<file path="src/rtl/alu_op_scheduler.sv">
// alu_op_scheduler: round-robin sharing of one ALU between two requesters with result accumulator
module alu_op_scheduler #(
  parameter int WIDTH   = 4,
  parameter int ALU_LAT = 1
) (
  input  logic             clk,
  input  logic             rst_n,
  input  logic             req0_valid,
  output logic             req0_ready,
  input  logic [3:0]       req0_op,
  input  logic [WIDTH-1:0] req0_a,
  input  logic [WIDTH-1:0] req0_b,
  input  logic             req0_use_acc,
  input  logic             req1_valid,
  output logic             req1_ready,
  input  logic [3:0]       req1_op,
  input  logic [WIDTH-1:0] req1_a,
  input  logic [WIDTH-1:0] req1_b,
  input  logic             req1_use_acc,
  output logic             resp_valid,
  input  logic             resp_ready,
  output logic             resp_id,
  output logic [WIDTH-1:0] resp_data,
  output logic [WIDTH-1:0] alu_a,
  output logic [WIDTH-1:0] alu_b,
  output logic [3:0]       alu_s,
  input  logic [WIDTH-1:0] alu_f,
  output logic [WIDTH-1:0] acc,
  output logic             busy
);
  typedef enum logic [1:0] {IDLE, EXEC, RESP} state_t;
  localparam logic [2:0] LAT_INIT = 3'(ALU_LAT);
  state_t state, state_nx;
  logic rr_ptr, gnt, any_valid, accept, capture;
  logic [2:0] lat_cnt;
  logic [3:0] sel_op;
  logic [WIDTH-1:0] sel_a, sel_b;
  logic sel_use_acc;
  // grant selection, operand mux and next-state decode
  always_comb begin
    any_valid = req0_valid | req1_valid;
    gnt = (req0_valid & req1_valid) ? rr_ptr : req1_valid;
    accept = (state == IDLE) & any_valid;
    req0_ready = accept & ~gnt;
    req1_ready = accept & gnt;
    capture = (state == EXEC) & (lat_cnt == 3'd1);
    sel_op = gnt ? req1_op : req0_op;
    sel_a = gnt ? req1_a : req0_a;
    sel_b = gnt ? req1_b : req0_b;
    sel_use_acc = gnt ? req1_use_acc : req0_use_acc;
    state_nx = state;
    state_nx = accept ? EXEC : capture ? RESP : ((state == RESP) & resp_ready) ? IDLE : state;
  end
  // state register
  always_ff @(posedge clk) begin
    if (!rst_n) state <= IDLE;
    else state <= state_nx;
  end
  // operand latch, latency countdown, result capture and response handshake
  always_ff @(posedge clk) begin
    if (!rst_n) begin
      rr_ptr     <= 1'b0;
      resp_valid <= 1'b0;
      resp_id    <= 1'b0;
      resp_data  <= '0;
      alu_a      <= '0;
      alu_b      <= '0;
      alu_s      <= '0;
      acc        <= '0;
      lat_cnt    <= '0;
    end else begin
      if (accept) begin
        alu_s   <= sel_op;
        alu_b   <= sel_b;
        alu_a   <= sel_use_acc ? acc : sel_a;
        resp_id <= gnt;
        lat_cnt <= LAT_INIT;
        rr_ptr  <= ~gnt;
      end
      if (state == EXEC) lat_cnt <= lat_cnt - 3'd1;
      if (capture) begin
        resp_data  <= alu_f;
        acc        <= alu_f;
        resp_valid <= 1'b1;
      end
      if (resp_valid & resp_ready) resp_valid <= 1'b0;
    end
  end
  assign busy = (state != IDLE);
endmodule
</file>
<file path="config.mk">
export PLATFORM = asap7
export DESIGN_NAME = alu_op_scheduler
export DESIGN_NICKNAME = d
export VERILOG_FILES = /design/src/rtl/alu_op_scheduler.sv
export SDC_FILE = /design/constraint.sdc
export NUM_CORES = 1
export LEC_CHECK = 0
export BUFFER_PORTS_ARGS = -buffer_cell BUFx2_ASAP7_75t_R
export CAP_MARGIN = 20
export CORE_ASPECT_RATIO = 0.5
export CORE_MARGIN = 1
export CORE_UTILIZATION = 25
export CORNER = BC
export CTS_BUF_LIST = BUFx4_ASAP7_75t_R
export DETAILED_ROUTE_END_ITERATION = 7
export HOLD_SLACK_MARGIN = 10.0
export PLACE_DENSITY_LB_ADDON = 0.3
export SYNTH_ARGS = -nofsm -noshare
export SYNTH_HDL_FRONTEND = slang
export SYNTH_SLANG_ARGS = --single-unit
</file>
<file path="constraint.sdc">
# times in ps, capacitances in fF
create_clock -name clk -period 349 [get_ports clk]
set_input_delay 0 -clock clk [delete_from_list [all_inputs] [get_ports clk]]
set_output_delay 0 -clock clk [all_outputs]
set_load 2 [all_outputs]
</file>
==> summary.md, run 1 <==
| Metric | Value |
|---|---|
| Final Skew | 1.91 ps |
| Share of layout cells above drive strength 1 | 0.638 |
| CP Data Arrival Time | 220 ps |
| PortBufs | 59 |
| CTS sink cnt | 24 |
| Least-Margin Pin Slew | 138 ps |
| Ys async rst share | 0 |
| Syn_nets | 194 |
| Post-route antenna net violation count | 0 |
| GP Congestion | 0.480 |
| I/O pins | 60 |
| Max-cap violations | 0 |
| Setup crit start kind | flop |
| Design area | 27.8 um^2 |
| CTS tree | built |
| Placeable Area | 73.8 um^2 |
| Final worst-path cycle share | 0.631 |
| CP Max Fanout | 24 |
| Fillers | 411 |
| Endpoints failing setup | 0 |
| Worst-skew pair later-pin latency | 40 ps |
| CTS max path bufs | 2 |
| FMAX | 4540 MHz |
| Die height | 8.23 um |
| Placed inst area | 23.8 um^2 |
| Synth cell count leaders | INVx1 (26), DFFHQNx1 (24), OA211x2 (22) |
| DRT iter0 DRCs | 46 |
| Part of the Yosys area used for sequential elements | 0.361 |
| Area share of the largest cell type after synthesis | 0.361 |
| Finished Layout Cells | 304 |
| RSZ-0062 raised after global routing | no |
| CP endpoint kind | output port |
| Status | complete, no violations |
| H-Tree Level Count | 1 |
| Row cnt | 22 |
| Unique masters post-synth | 25 |
| Pleak | 16.6 nW |
| Top FF cell, synth | DFFHQNx1 |
| Total global-route track usage | 0.0464 |
| Most frequent cell after synthesis | INVx1 |
| Via Count | 1,728 |
| Die area | 119 um^2 |
| Setup TNS | 0 ps |
| DRT Pass-1 Iters | 3 |
| Yosys warns | 1 |
| Area grow syn2layout | 43.5% |
| Final Core Density | 0.377 |
| Max_slew headroom | 0.569 |
| VDD IR-drop max | 2740 uV |
| CTS root buffer | BUFx4 |
| Clock Pin Slew Worst Setup and Hold Paths | 20 ps |
| Gr ovfl total | 0 |
| Min Clock Period, post-route | 220 ps |
| Placed cell count | 249 |
| DR vias/cell | 5.68 |
| Syn Area/Cell | 0.122 um^2 |
| Dpl hpwl | 340 um |
| Post-route DRC violation count | 0 |
| Wire per inst | 1.45 um |
| Diodes inserted | 0 |
| Largest net degree at the start of global routing | 29 |
| Cell Pwr Density | 10,500 nW/um^2 |
| Final net count | 296 |
| Setup slack, reg-to-reg | 155 ps |
| Final Max Tran Viols | 0 |
| Fin. Hold Viols | 0 |
| Final wirelength | 441 um |
| Die width | 14.5 um |
| Number of synthesized register bits | 24 |
| Post-cts sizing count | 0 |
| Vias in the first global route | 1,736 |
| Largest cells by area after synthesis | DFFHQNx1 (36%), OA211x2 (13%), OA21x2 (7.9%) |
| Initial Util | 0.263 |
| Critical setup path kind | reg -> out |
| Global-route wire length before repair | 723 um |
| Post-Synthesis Cell Area | 19.4 um^2 |
| CTS buffer count | 3 |
| Hold/Removal Path Class | in -> reg |
| Area leader, netlist | DFFHQNx1 |
| Worst Path Required | 349 ps |
| Cells after synthesis | 159 |
==> power by group <==
part	total (W)	internal, W	switching, W
registers	0.000128	0.000120	0.00000836
logic	0.000109	0.0000617	0.0000477
clock network	0.0000540	0.0000217	0.0000322
total	0.000292	0.000203	0.0000882
==> sequential cells by signal, summed over array words and instances (netlist names) <==
register	count
acc	4
alu_b	4
alu_a	4
resp_valid	1
resp_id	1
rr_ptr	1
alu_s	4
state	2
lat_cnt	3
==> placed cells by master (no fill, tap or decap), drive strengths merged <==
master / instances
NAND2: 16
OR5: 1
OAI21: 2
OA21: 15
AO221: 4
INV: 28
DFFHQN: 24
OA211: 22
NOR2: 3
AO21: 11
OR3: 1
AOI211: 1
BUF: 113
AND3: 10
XNOR2: 2
AND4: 1
AND2: 6
==> stage by stage <==
stage | setup slack (ps) | power [W] | hold WS [ps]
3_3_place_gp | 161 | 0.000227 | 22.8
2_1_floorplan | 190 | 0.000206 | 11.1
5_1_grt | 119 | 0.000302 | 11.6
4_1_cts | 128 | 0.000294 | 11.6
6_report | 129 | 0.000292 | 11.7
3_5_place_dp | 158 | 0.000228 | 22.7
==> path summary, 6_finish.rpt <==
check | start | end | cells past startpoint
worst min register to register | resp_valid | resp_valid | 1
worst max-delay path | state[0] | req0_ready | 4
worst max register to register | state[1] | alu_a[3] | 5
worst min-delay path | req0_b[1] | alu_b[1] | 5
==> area by class of cell <==
| type | instances | area (um^2) | share of cell area |
|---|---|---|---|
| clock buffer | 3 | 0.306 | 0.0110 |
| clock inverter | 1 | 0.0583 | 0.00209 |
| inverter | 27 | 1.20 | 0.0429 |
| multi-input combinational | 95 | 9.99 | 0.359 |
| sequential | 24 | 7.00 | 0.251 |
| tap | 44 | 1.28 | 0.0461 |
| timing repair buffer | 110 | 8.02 | 0.288 |
==> routing by layer <==
| layer | routed length [um] | track usage | vias up |
|---|---|---|---|
| M7 | 0 | 0 | - |
| M6 | 0 | 0 | 0 |
| M5 | 35 | 0.0202 | 0 |
| M4 | 31 | 0.0205 | 34 |
| M3 | 189 | 0.0879 | 78 |
| M2 | 184 | 0.0991 | 876 |
| M1 | - | - | 740 |
==> cells by family (layout without fill, tap and decap cells) <==
| group | count (synthesis) | after routing | synth area share |
|---|---|---|---|
| buffers and inverters | 40 | 141 | 0.125 |
| AO/OA/AOI/OAI | 55 | 55 | 0.314 |
| XOR/XNOR | 2 | 2 | 0.0165 |
| AND/OR/NAND/NOR | 38 | 38 | 0.184 |
| flip-flops | 24 | 24 | 0.361 |
==> what timing repair did <==
action / 4_1_cts / 5_1_grt
setup buffers: 0 / 0
hold buffers: 51 / 0
hold endpoints to repair: 24 / 0
==> worst max-delay path: stages, from the launching register on <==
cell      delay (ps)
DFFHQNx1          51
NAND2x2           16
AO21x1            66
NOR2x1            22
BUFx2             21
(Power assumes the default switching activity.)
==> inputs of run 2 (changes only) <==
==> constraint.sdc (replaced) <==
# times in ps, capacitances in fF
create_clock -name clk -period 180 [get_ports clk]
set_input_delay 0 -clock clk [delete_from_list [all_inputs] [get_ports clk]]
set_output_delay 0 -clock clk [all_outputs]
set_load 2 [all_outputs]
==> summary.md, run 2 (synthesis results as in run 1) <==
| Metric | Value |
|---|---|
| Final Power | 0.000573 W (+96%) |
| Most frequent cells in the layout | BUFx2 (109), INVx1 (26), OA211x2 (22), DFFHQNx1 (22) |
| CTS sink cnt | 24 (unchanged) |
| Die height | 8.23 um (unchanged) |
| DRT iter0 DRCs | 47 (+2.2%) |
| Setup TNS | 0 ps (unchanged) |
| Vias in the first global route | 1,782 (+2.6%) |
| RSZ-0062 raised after global routing | no |
| Area grow syn2layout | 45.8% |
| CP endpoint kind | output port |
| Max_slew headroom | 0.782 (+0.214) |
| Final Max Tran Viols | 0 (unchanged) |
| M2 WL | 179 um (-2.7%) |
| Final Skew | 1.58 ps (-0.336 ps) |
| Routed wl M4 | 41 um (+32%) |
| Most common cell after layout, fill and taps aside | BUFx2 |
| CTS root buffer | BUFx4 |
| Worst Path Required | 180 ps (-169 ps) |
| GP Congestion | 0.483 (+0.58%) |
| H-Tree Level Count | 1 (unchanged) |
| DRT Pass-1 Iters | 2 (-1) |
| Pleak | 17.1 nW (+3.0%) |
| Share of layout cells above drive strength 1 | 0.662 (+0.0231) |
| CTS tree | built |
| CTS max path bufs | 2 (unchanged) |
| Gr ovfl total | 0 (unchanged) |
| CP max stage cell | DFFHQNx2 |
| Register Area | 7.03 um^2 (+0.42%) |
| Endpoints failing setup | 0 (unchanged) |
| Largest net degree at the start of global routing | 29 (unchanged) |
| Max-cap violations | 0 (unchanged) |
| Fin. Hold Viols | 0 (unchanged) |
| Placeable Area | 73.8 um^2 (unchanged) |
| Total global-route track usage | 0.0492 (+0.00282) |
| Global-route wire length before repair | 759 um (+5.0%) |
| Post-route antenna net violation count | 0 (unchanged) |
| Initial Util | 0.263 (unchanged) |
| Least-Margin Pin Slew | 69.6 ps (-68.4 ps) |
| Status | complete, no violations |
| Dpl hpwl | 345 um (+1.2%) |
| DR vias/cell | 5.72 (+0.57%) |
| CP Data Arrival Time | 174 ps (-46 ps) |
| Post-route DRC violation count | 0 (unchanged) |
| Hold WS | 11.5 ps (-0.195 ps) |
| Worst-skew pair later-pin latency | 40 ps (about the same) |
| Final net count | 299 (+1.0%) |
| Setup WS post-layout | 6.16 ps (-123 ps) |
| Fillers | 367 (-11%) |
| DP Worst Slack | 3.70 ps (-154 ps) |
| Critical setup path kind | reg -> out |
| Die width | 14.5 um (unchanged) |
| Row cnt | 22 (unchanged) |
| Min Clock Period, post-route | 174 ps |
| CP Cell Sequence | OA211x2 > AND2x4 > BUFx2 |
| VDD IR-drop max | 5450 uV (+99%) |
| Multi-input gate area in the final layout | 10.1 um^2 (+0.88%) |
| Die area | 119 um^2 (unchanged) |
| FMAX | 5750 MHz |
| M3 WL | 199 um (+5.3%) |
| Final wirelength | 456 um (+3.4%) |
| Clock Pin Slew Worst Setup and Hold Paths | 20 ps (about the same) |
| PortBufs | 59 (unchanged) |
| Delay-heaviest family, CP | flip-flops |
| CTS buffer count | 3 (unchanged) |
| Wire per inst | 1.49 um (+2.4%) |
| Max stage delay on crit path | 51 ps (-14 ps) |
| Via Count | 1,755 (+1.6%) |
| Hold/Removal Path Class | in -> reg |
| Setup crit start kind | flop |
| Design area | 28.3 um^2 (+1.6%) |
| Diodes inserted | 0 (unchanged) |
| I/O pins | 60 (unchanged) |
| Final worst-path cycle share | 0.966 |
| CP Max Fanout | 10 (-58%) |
| Cell Pwr Density | 20,200 nW/um^2 (+93%) |
| Placed inst area | 24.0 um^2 (+0.98%) |
| Worst Path Buf+Inv | 1 (unchanged) |
==> run 2: cell types whose count changed in the layout (fill, tap and decap cells not counted), sizes merged <==
cell / before / now
BUF: 113 / 116
==> run 2: area by class of cell <==
| cell class | count | share of cell area |
|---|---|---|
| clock buffer | 3 | 0.0108 |
| clock inverter | 1 | 0.00206 |
| inverter | 27 | 0.0422 |
| multi-input combinational | 95 | 0.356 |
| sequential | 24 | 0.248 |
| tap | 44 | 0.0453 |
| timing repair buffer | 113 | 0.295 |
==> run 2: report_power, final <==
group          internal [W]  total, W  switching (W)
Combinational      0.000123  0.000218      0.0000953
Sequential         0.000233  0.000248      0.0000154
Clock             0.0000422  0.000106      0.0000640
Total              0.000398  0.000573       0.000175
==> run 2: through the flow <==
| stage | instances | utilization |
|---|---|---|
| 2_1_floorplan | 159 | - |
| 3_3_place_gp | 251 | 0.325 |
| 3_5_place_dp | 251 | 0.325 |
| 4_1_cts | 307 | 0.383 |
| 5_1_grt | 307 | 0.384 |
| 6_report | 307 | 0.384 |
==> run 2: worst paths after layout <==
check / start / end / slack (ps) / depth (start not counted)
setup / recovery: state[1] / req1_ready / 6 / 3
hold reg to reg: resp_valid / resp_valid / 52 / 1
hold / removal: req0_b[1] / alu_b[1] / 12 / 5
setup reg to reg: state[1] / state[1] / 9 / 5
==> run 2: tightest hold or removal path: stages <==
cell	delay, ps
BUFx2	10
OA21x2	11
AO21x1	12
BUFx2	12
OA211x2	20
==> run 2: repair_timing <==
| action | in CTS | in global routing |
|---|---|---|
| endpoints found under the setup margin | 2 | 2 |
| resized for setup | 4 | 1 |
| cloned | 0 | 0 |
| setup buffers | 2 | 0 |
| pin swaps | 0 | 1 |
| hold buffers | 50 | 0 |
| endpoints found under the hold margin | 24 | 0 |
==> run 2: layer usage <==
| metal | track usage | vias up | part of all wire |
|---|---|---|---|
| M7 | 0 | - | 0 |
| M6 | 0 | 0 | 0 |
| M5 | 0.0256 | 0 | 0.079 |
| M4 | 0.0238 | 38 | 0.090 |
| M3 | 0.0914 | 85 | 0.44 |
| M2 | 0.102 | 886 | 0.39 |
| M1 | - | 746 | - |
==> inputs of run 3 (changes only) <==
--- a/config.mk
+++ b/config.mk
@@ -15,6 +15,7 @@
 export DETAILED_ROUTE_END_ITERATION = 7
 export HOLD_SLACK_MARGIN = 10.0
 export PLACE_DENSITY_LB_ADDON = 0.3
+export SETUP_SLACK_MARGIN = 50.0
 export SYNTH_ARGS = -nofsm -noshare
 export SYNTH_HDL_FRONTEND = slang
 export SYNTH_SLANG_ARGS = --single-unit
==> summary.md, run 3 (synthesis results as in run 1) <==
| Metric | Value |
|---|---|
| Global-route wire length before repair | 783 um (+3.2%) |
| Endpoints failing setup | 0 (unchanged) |
| CP endpoint kind | output port |
| Die area | 119 um^2 (unchanged) |
| Die width | 14.5 um (unchanged) |
| VDD IR-drop max | 5250 uV (-3.8%) |
| H-Tree Level Count | 1 (unchanged) |
| CP Max Fanout | 5 (-5) |
| P_sw | 0.000182 W (+4.0%) |
| Worst Path Required | 180 ps (about the same) |
| CTS max path bufs | 2 (unchanged) |
| I/O pins | 60 (unchanged) |
| Most common cell after layout, fill and taps aside | BUFx2 |
| Critical setup path kind | reg -> out |
| Via Count | 1,867 (+6.4%) |
| Max-cap violations | 0 (unchanged) |
| Die height | 8.23 um (unchanged) |
| Sequential share of power | 0.408 (-0.026) |
| Fin. Hold Viols | 0 (unchanged) |
| Post-route DRC violation count | 0 (unchanged) |
| Clock Pin Slew Worst Setup and Hold Paths | 20 ps (about the same) |
| Setup WS post-layout | 23.5 ps (+17.3 ps) |
| Most frequent cells in the layout | BUFx2 (104), INVx1 (25), OA211x2 (22), DFFHQNx1 (22), OA21x2 (15) |
| Wire per inst | 1.55 um (+4.5%) |
| Worst-skew pair later-pin latency | 41 ps (about the same) |
| Net switching fraction of the power | 0.297 (-0.00765) |
| Min Clock Period, post-route | 156 ps (-17.3 ps) |
| PortBufs | 59 (unchanged) |
| CP Data Arrival Time | 157 ps (-17 ps) |
| FMAX | 6390 MHz (+11%) |
| Final Max Tran Viols | 0 (unchanged) |
| Total global-route track usage | 0.0509 (+0.00165) |
| CP Cell Sequence | OA211x2 > AND2x4 > BUFx6f |
| Gr ovfl total | 0 (unchanged) |
| DR vias/cell | 5.89 (+3.0%) |
| Cell Int Power | 0.000429 W (+7.9%) |
| Vias in the first global route | 1,815 (+1.9%) |
| Proportion of power drawn by combinational gates | 0.403 (+0.022) |
| Area grow syn2layout | 54.4% |
| Initial Util | 0.263 (unchanged) |
| GP Congestion | 0.511 (+5.8%) |
| CTS sink cnt | 24 (unchanged) |
| CTS buffer count | 3 (unchanged) |
| Final wirelength | 492 um (+7.9%) |
| DRT iter0 DRCs | 29 (-38%) |
| CP max stage cell | DFFHQNx2 |
| Max_slew headroom | 0.782 (about the same) |
| Setup TNS | 0 ps (unchanged) |
| Dpl hpwl | 330 um (-4.2%) |
| Setup crit start kind | flop |
| Share of layout cells above drive strength 1 | 0.678 (+0.0161) |
| Pleak | 18.9 nW (+10%) |
| Final net count | 309 (+3.3%) |
| CTS tree | built |
| CTS root buffer | BUFx4 |
| Cell Pwr Density | 20,400 nW/um^2 (+0.78%) |
| Max stage delay on crit path | 52 ps (about the same) |
| Diodes inserted | 0 (unchanged) |
| Least-Margin Pin Slew | 69.8 ps (+0.248 ps) |
| Placeable Area | 73.8 um^2 (unchanged) |
| Final Skew | 2.85 ps (+1.27 ps) |
| Largest net degree at the start of global routing | 30 (+3.4%) |
| DP Worst Slack | 18.4 ps (+14.7 ps) |
| RSZ-0062 raised after global routing | yes |
| Hold WS | 9.82 ps (-1.71 ps) |
| Row cnt | 22 (unchanged) |
| Status | complete, no violations |
| DRT Pass-1 Iters | 3 (+1) |
| Final worst-path cycle share | 0.869 (-0.0963) |
| Clk pwr share | 0.188 (+0.003) |
| Hold/Removal Path Class | in -> reg |
| Post-route antenna net violation count | 0 (unchanged) |
run 3: changes by cell type in the layout (fill, tap and decap cells not counted), moves of 3 or more:
cell    previous run  this run
BUFx2            109       104
AND2x4             2         5
BUFx6f             1         8
BUFx3              3        10
AND2x2             4         1
run 3: what timing repair did:
action	4_1_cts	5_1_grt
resized for setup	17	5
cloned	3	0
pin swaps	3	7
endpoints found under the hold margin	24	1
hold buffers	45	1
setup buffers	9	3
setup endpoints to repair	25	27
run 3: per-layer routing:
metal | global-route usage | vias up | routed length (um)
M6 | 0 | 0 | 0
M4 | 0.0162 | 49 | 30
M3 | 0.0999 | 98 | 229
M5 | 0.0307 | 0 | 46
M7 | 0 | - | 0
M2 | 0.103 | 952 | 185
M1 | - | 768 | -
run 3: worst paths after layout:
| path | endpoint | slack, ps | start | depth (start not counted) |
|---|---|---|---|---|
| worst max-delay path | req1_ready | 24 | state[0] | 3 |
| worst min-delay path | alu_a[0] | 10 | req0_a[0] | 4 |
| worst max register to register | alu_a[2] | 28 | state[0] | 4 |
| worst min register to register | resp_valid | 53 | resp_valid | 1 |
run 3: worst max-delay path: cells and delay by family, from the launching register on:
family / cells / cell delay [ps]
flip-flops: 1 / 52
AO/OA/AOI/OAI: 1 / 36
AND/OR/NAND/NOR: 1 / 17
buffers and inverters: 1 / 12
run 3: stage by stage:
step / area, um^2 / power [W] / utilization / cells
after floorplan: 19.7 / 0.000405 / - / 159
after global placement: 24.2 / 0.000446 / 0.328 / 252
after detailed placement: 24.2 / 0.000446 / 0.328 / 252
after CTS: 29.4 / 0.000603 / 0.399 / 313
after global routing: 30.0 / 0.000628 / 0.406 / 317
final: 30.0 / 0.000611 / 0.406 / 317
run 3: power by group through the flow:
stage / registers (W) / clock network, W / logic [W]
finish: 0.000250 / 0.000115 / 0.000246
global route: 0.000251 / 0.000121 / 0.000257
CTS: 0.000249 / 0.000115 / 0.000238
detailed placement: 0.000257 / 0 / 0.000190
global placement: 0.000257 / 0 / 0.000190
floorplan: 0.000255 / 0 / 0.000149
run 3: final cells by class:
class / instances / area, um^2
Multi-Input combinational cell: 96 / 10.4
Sequential cell: 24 / 7.03
Timing Repair Buffer: 122 / 9.62
Clock buffer: 4 / 0.408
Fill cell: 382 / 43.8
Inverter: 27 / 1.22
Tap cell: 44 / 1.28
